**src/rtl/dmem_pkg.sv**
```systemverilog
// Shared encodings for the MEM-stage data responder.
// Latency: n/a (types and constants only).
// Backpressure: n/a.
package dmem_pkg;

    // Access size encodings; 2'b11 is handled as a byte access.
    localparam logic [1:0] SZ_WORD = 2'b00;
    localparam logic [1:0] SZ_HALF = 2'b01;
    localparam logic [1:0] SZ_BYTE = 2'b10;

    // Wait-state counter width, enough for 0..15 wait states.
    localparam int CNT_W = 4;

    typedef enum logic [1:0] {
        IDLE = 2'b00,
        WAIT = 2'b01,
        RESP = 2'b10
    } state_t;

endpackage

```
**src/rtl/dmem_lane_align.sv**
```systemverilog
// Byte-lane merge for stores and right-justified lane extraction for loads.
// Latency: combinational.
// Backpressure: none.
module dmem_lane_align
    import dmem_pkg::*;
(
    input  logic [31:0] old_word,
    input  logic [31:0] wdata,
    input  logic [1:0]  size,
    input  logic [1:0]  addr_lo,
    output logic [31:0] st_word,
    output logic [31:0] ld_val
);

    logic [4:0] byte_ofs;

    // Low address bits are forced to the natural alignment of the access.
    assign byte_ofs = {addr_lo, 3'b000};

    // Select the lanes touched by the access; untouched lanes keep old data.
    always_comb begin
        st_word = old_word;
        ld_val  = 32'h0;
        case (size)
            SZ_WORD: begin
                st_word = wdata;
                ld_val  = old_word;
            end
            SZ_HALF: begin
                if (addr_lo[1]) begin
                    st_word[31:16] = wdata[15:0];
                    ld_val         = {16'h0, old_word[31:16]};
                end else begin
                    st_word[15:0]  = wdata[15:0];
                    ld_val         = {16'h0, old_word[15:0]};
                end
            end
            default: begin
                st_word[byte_ofs +: 8] = wdata[7:0];
                ld_val                 = {24'h0, old_word[byte_ofs +: 8]};
            end
        endcase
    end

endmodule

```
**src/rtl/dmem_responder.sv**
```systemverilog
// MEM-stage data memory responder; optional misalignment trap under DMEM_ALIGN_CHECK_EN.
// Latency: Done/ReadData registered WAIT_STATES+1 edges after the capture edge.
// Backpressure: Stall held with a pending request until the response cycle.
module dmem_responder
    import dmem_pkg::*;
#(
    parameter int DEPTH_WORDS = 128,
    parameter int WAIT_STATES = 2
) (
    input  logic        Clk,
    input  logic        Reset,
    input  logic        MemRead,
    input  logic        MemWrite,
    input  logic [1:0]  Size,
    input  logic [31:0] Address,
    input  logic [31:0] WriteData,
    output logic [31:0] ReadData,
    output logic        Stall,
    output logic        Done,
    output logic        Err
);

    localparam int IDX_W = $clog2(DEPTH_WORDS);

    state_t           state, state_d;
    logic [CNT_W-1:0] cnt, cnt_d;
    logic             capture;
    logic             request;

    logic             op_wr;
    logic [1:0]       size_q;
    logic [IDX_W+1:0] addr_q;
    logic [31:0]      wdata_q;

    logic [31:0]      mem [DEPTH_WORDS];
    logic [IDX_W-1:0] idx;
    logic [31:0]      old_word;
    logic [31:0]      st_word;
    logic [31:0]      ld_val;
    logic             misaligned;
    logic             unused_addr_hi;

    // Upper address bits alias onto the array.
    assign unused_addr_hi = ^Address[31:IDX_W+2];

    assign request  = MemRead | MemWrite;
    assign Stall    = request & (state != RESP);
    assign idx      = addr_q[IDX_W+1:2];
    assign old_word = mem[idx];

`ifdef DMEM_ALIGN_CHECK_EN
    assign misaligned = ((size_q == SZ_HALF) && addr_q[0]) ||
                        ((size_q == SZ_WORD) && (addr_q[1:0] != 2'b00));
`else
    assign misaligned = 1'b0;
`endif

    dmem_lane_align u_lane_align (
        .old_word (old_word),
        .wdata    (wdata_q),
        .size     (size_q),
        .addr_lo  (addr_q[1:0]),
        .st_word  (st_word),
        .ld_val   (ld_val)
    );

    // State and wait-state counter registers.
    always_ff @(posedge Clk or negedge Reset) begin
        if (!Reset) begin
            state <= IDLE;
            cnt   <= '0;
        end else begin
            state <= state_d;
            cnt   <= cnt_d;
        end
    end

    // Next state: capture in IDLE, count down in WAIT, single RESP cycle.
    always_comb begin
        state_d = state;
        cnt_d   = cnt;
        capture = 1'b0;
        case (state)
            IDLE: begin
                if (request) begin
                    capture = 1'b1;
                    cnt_d   = CNT_W'(WAIT_STATES);
                    state_d = (WAIT_STATES > 0) ? WAIT : RESP;
                end
            end
            WAIT: begin
                if (!request) begin
                    state_d = IDLE;
                end else begin
                    cnt_d = cnt - CNT_W'(1);
                    if (cnt == CNT_W'(1)) begin
                        state_d = RESP;
                    end
                end
            end
            RESP:    state_d = IDLE;
            default: state_d = IDLE;
        endcase
    end

    // Latch the request at capture; a write wins when both strobes are high.
    always_ff @(posedge Clk or negedge Reset) begin
        if (!Reset) begin
            op_wr   <= 1'b0;
            size_q  <= SZ_WORD;
            addr_q  <= '0;
            wdata_q <= '0;
        end else if (capture) begin
            op_wr   <= MemWrite;
            size_q  <= Size;
            addr_q  <= Address[IDX_W+1:0];
            wdata_q <= WriteData;
        end
    end

    // Response registers; ReadData holds between completions.
    always_ff @(posedge Clk or negedge Reset) begin
        if (!Reset) begin
            ReadData <= '0;
            Done     <= 1'b0;
            Err      <= 1'b0;
        end else begin
            Done <= (state == RESP);
            Err  <= (state == RESP) & misaligned;
            if (state == RESP) begin
                ReadData <= (op_wr || misaligned) ? 32'h0 : ld_val;
            end
        end
    end

    // Array update happens only on the RESP edge; contents survive reset.
    always_ff @(posedge Clk) begin
        if ((state == RESP) && op_wr && !misaligned) begin
            mem[idx] <= st_word;
        end
    end

endmodule
```
**config.mk**
```make
export PLATFORM = ihp-sg13g2
export DESIGN_NAME = dmem_responder
export DESIGN_NICKNAME = d
export VERILOG_FILES = /design/src/rtl/dmem_pkg.sv /design/src/rtl/dmem_lane_align.sv /design/src/rtl/dmem_responder.sv
export SDC_FILE = /design/constraint.sdc
export NUM_CORES = 2
export LEC_CHECK = 0
export BUFFER_PORTS_ARGS = -buffer_cell sg13g2_buf_2
export CAP_MARGIN = 20
export CORE_ASPECT_RATIO = 1.2
export CORE_MARGIN = 24
export CORE_UTILIZATION = 50
export DETAILED_ROUTE_END_ITERATION = 16
export PLACE_DENSITY = 0.68
export SYNTH_ARGS = -nofsm -noshare
export SYNTH_HDL_FRONTEND = slang
export SYNTH_SLANG_ARGS = --single-unit
export TNS_END_PERCENT = 50
```
**constraint.sdc**
```tcl
create_clock -name Clk -period 3.2 [get_ports Clk]
set_input_delay 0.64 -clock Clk [delete_from_list [all_inputs] [get_ports Clk]]
set_output_delay 0.64 -clock Clk [all_outputs]
set_load 0.02 [all_outputs]
```
==> results.toml <==
[critical_path]
end_kind = "flop"
critPathRequiredTime_ns = 3.65
cp-start-kind = "flop"
critPathMaxFanout = 8
arrival_ns = 4.18
path_class = "flop to flop"
cp_cell_sequence = "buf_1, or2_1, nor2_1, a221oi_1, buf_4, nand4_1, buf_4, a221oi_1, buf_2, nand4_1, buf_4, a221oi_1, buf_8, buf_16, buf_8, buf_16, buf_8, o21ai_1"
rr_startpoint = "addr_q[5]"
reg2reg_to = "mem[86][21]"
reg2reg_slack_ns = -0.53
reg2reg_depth = 18
slowest_delay_ns = 0.55
crit_slowest_cell = "nand4_1"

[drt]
vias = 172000
drc = 0
ant_nets = 0
dr.pass1.iters = 6
dr_wl_metal3_um = 466000
routedLengthmetal2_um = 476000
wl_um = 1080000
drt-vias-per-instance = 6.66
wl_per_cell_um = 42.0
route.metal4.wl_um = 130000
drt_iter0_markers = 17100

[placement]
place_area_mm2 = 0.413
hpwl_um = 856000
post-place-cells = 25000
numPortBuffers = 80
gp_routability_congestion = 0.609

[yosys]
dominantRegCellSynth = "dfrbpq_1"
netlist_area_mm2 = 0.364
syn_inst = 18700
synth_seq_cells = 4179
yosys_warnings = 1
synthDistinctLibCells = 38
syn_avg_cell_area_um2 = 19.4
seq_area_frac_synth_pct = 56.3

[grt]
grt_pass1_vias = 160000
overflow = 0
grt_max_degree = 17
antenna_found_initial = 25
track_usage_pct = 16.6
grt_pass1_wl_um = 1470000

[job]
cap_violations = 0

[finish]
syn_to_final_growth_pct = 23.6
fin_area_mm2 = 0.449
final_cell_mix = "4176 x dfrbpq_1, 4103 x o21ai_1, 4096 x tiehi, 4007 x nand2_1, 2062 x buf_1"
drive_above_1_share_pct = 12.1
fin_nets = 25800
final_cells = 25800
mostFrequentLayoutCell = "dfrbpq_1"
fin_util_pct = 62.1

[floorplanning]
io_pins = 105
rows = 246
die_x_um = 826
die_area_mm2 = 0.812
core_mm2 = 0.724
die_h_um = 982
start_util_pct = 50.2
tap_cells = 0

[sta]
grt_setup_unrepaired = "yes"
setup_viol = 2222
hold_viol = 0
final-max-slew-violation-count = 0
fmax_ghz = 0.268
period_share_pct = 117
fin_setup_tns_ns = -240.30
finClkSkew_ns = 0.0298
tightest_slew_ns = 0.726
slew_headroom_pct = 71.0
period_minus_slack_ns = 3.73
setup_ws_ns = -0.532
drv_fanout = 5
hold-worst-slack_ns = 0.256

[power]
powerDensity_mw_per_mm2 = 427
peakVddDrop_mv = 32.9
leakage_nw = 20500

[hold_path]
hold_depth = 2
hold_class = "primary input to flop"
min_to = "wdata_q[13]"
hp-start = "WriteData[13]"

[outcome]
status = "finished, violations left"
violations = "max-fanout violations, negative setup slack"

[clock_tree]
htree_levels = 7
insertion_delay_ns = 0.59
cts_tree = "built"
cts_sinks = 4179
numCtsBuffers = 720
cts_buffer_depth = 5
cts.clk_slew.worst_paths_ns = 0.02
clock-root-buffer = "buf_16"
synthesized netlist by cell type (all sizes together), types with 27 or more instances:
cell type | instances | area share [%]
nand4 | 64 | 0.19
nand2 | 4009 | 8.0
and4 | 32 | 0.13
a221oi | 391 | 1.6
dfrbpq | 4179 | 56
nand2b | 124 | 0.31
mux4 | 283 | 3.0
nor2b | 57 | 0.14
nand3 | 112 | 0.28
a21oi | 488 | 1.3
o21ai | 4103 | 10
nor3 | 67 | 0.18
buf | 2132 | 8.8
a22oi | 752 | 2.2
or2 | 27 | 0.067
nor2 | 520 | 1.0
mux2 | 1027 | 5.1
a21o | 107 | 0.37
and2 | 116 | 0.29
inv | 63 | 0.097
nor4 | 29 | 0.11
cell families after synthesis:
group,synth area share (%)
flip-flops,56.3
AO/OA/AOI/OAI,15.8
other,0.00399
AND/OR/NAND/NOR,11.0
multiplexers,8.09
buffers and inverters,8.86
cell type report:
class | count | area, um2
Clock inverter | 1 | 7.26
Fill cell | 34700 | 274000
Inverter | 63 | 352
Tie cell | 4097 | 29700
Clock buffer | 732 | 33200
Antenna cell | 10 | 54.4
Timing Repair Buffer | 4331 | 54500
Sequential cell | 4179 | 205000
Multi-Input combinational cell | 12400 | 127000
registers in the layout (all words and copies together), names as in the netlist, 2 cells and up:
name and cells:
addr_q 9, cnt 4, state 2, mem 4096
wdata_q 32, size_q 2, ReadData 32
how the worst max path moves through the flow:
stage               slack [ns]  cells past startpoint  startpoint           end
finish                   -0.53                     18   addr_q[5]   mem[86][21]
CTS                      -0.46                     18   addr_q[3]   mem[46][21]
detailed placement       -0.92                     20   addr_q[4]   mem[67][21]
floorplan                 1.11                     16   addr_q[2]  mem[100][21]
global placement         -0.69                     19   addr_q[3]   mem[22][24]
global route             -0.54                     21   addr_q[4]   mem[46][21]
per-stage QoR:
stage / total power [mW] / setup slack [ns]
6_report: 192 / -0.532
5_1_grt: 196 / -0.541
4_1_cts: 190 / -0.457
3_5_place_dp: 138 / -0.923
3_3_place_gp: 138 / -0.690
2_1_floorplan: 111 / 1.11
layer usage:
metal   vias to the layer above  share of wire [%]  track usage, %
Metal1                    79200                  -               -
Metal2                    81800                 44            37.5
Metal3                    10100                 43            26.3
Metal4                      571                 12            3.28
Metal5                        -                1.1           0.382
where the power goes:
part           total [mW]  internal [mW]  switching, mW
clock                50.2           33.3           16.9
sequential           72.7           72.1          0.541
combinational        69.1           29.2           39.9
total                 192            135           57.3
what timing repair did:
| item | 4_1_cts | 5_1_grt |
|---|---|---|
| pin swaps | 54 | 28 |
| hold buffers | 14 | 4 |
| hold endpoints to repair | 14 | 4 |
| setup buffers | 37 | 14 |
| resized for setup | 163 | 70 |
| setup endpoints to repair | 4001 | 4037 |
worst max-delay path: cells and delay by family (launching register included):
kind | cells | cell delay, ns
AOI/OAI and AO/OA | 4 | 0.61
DFF | 1 | 0.42
and+or+nand+nor | 4 | 1.13
buffers and inverters | 10 | 1.40
Power figures use the tool's default switching activity.
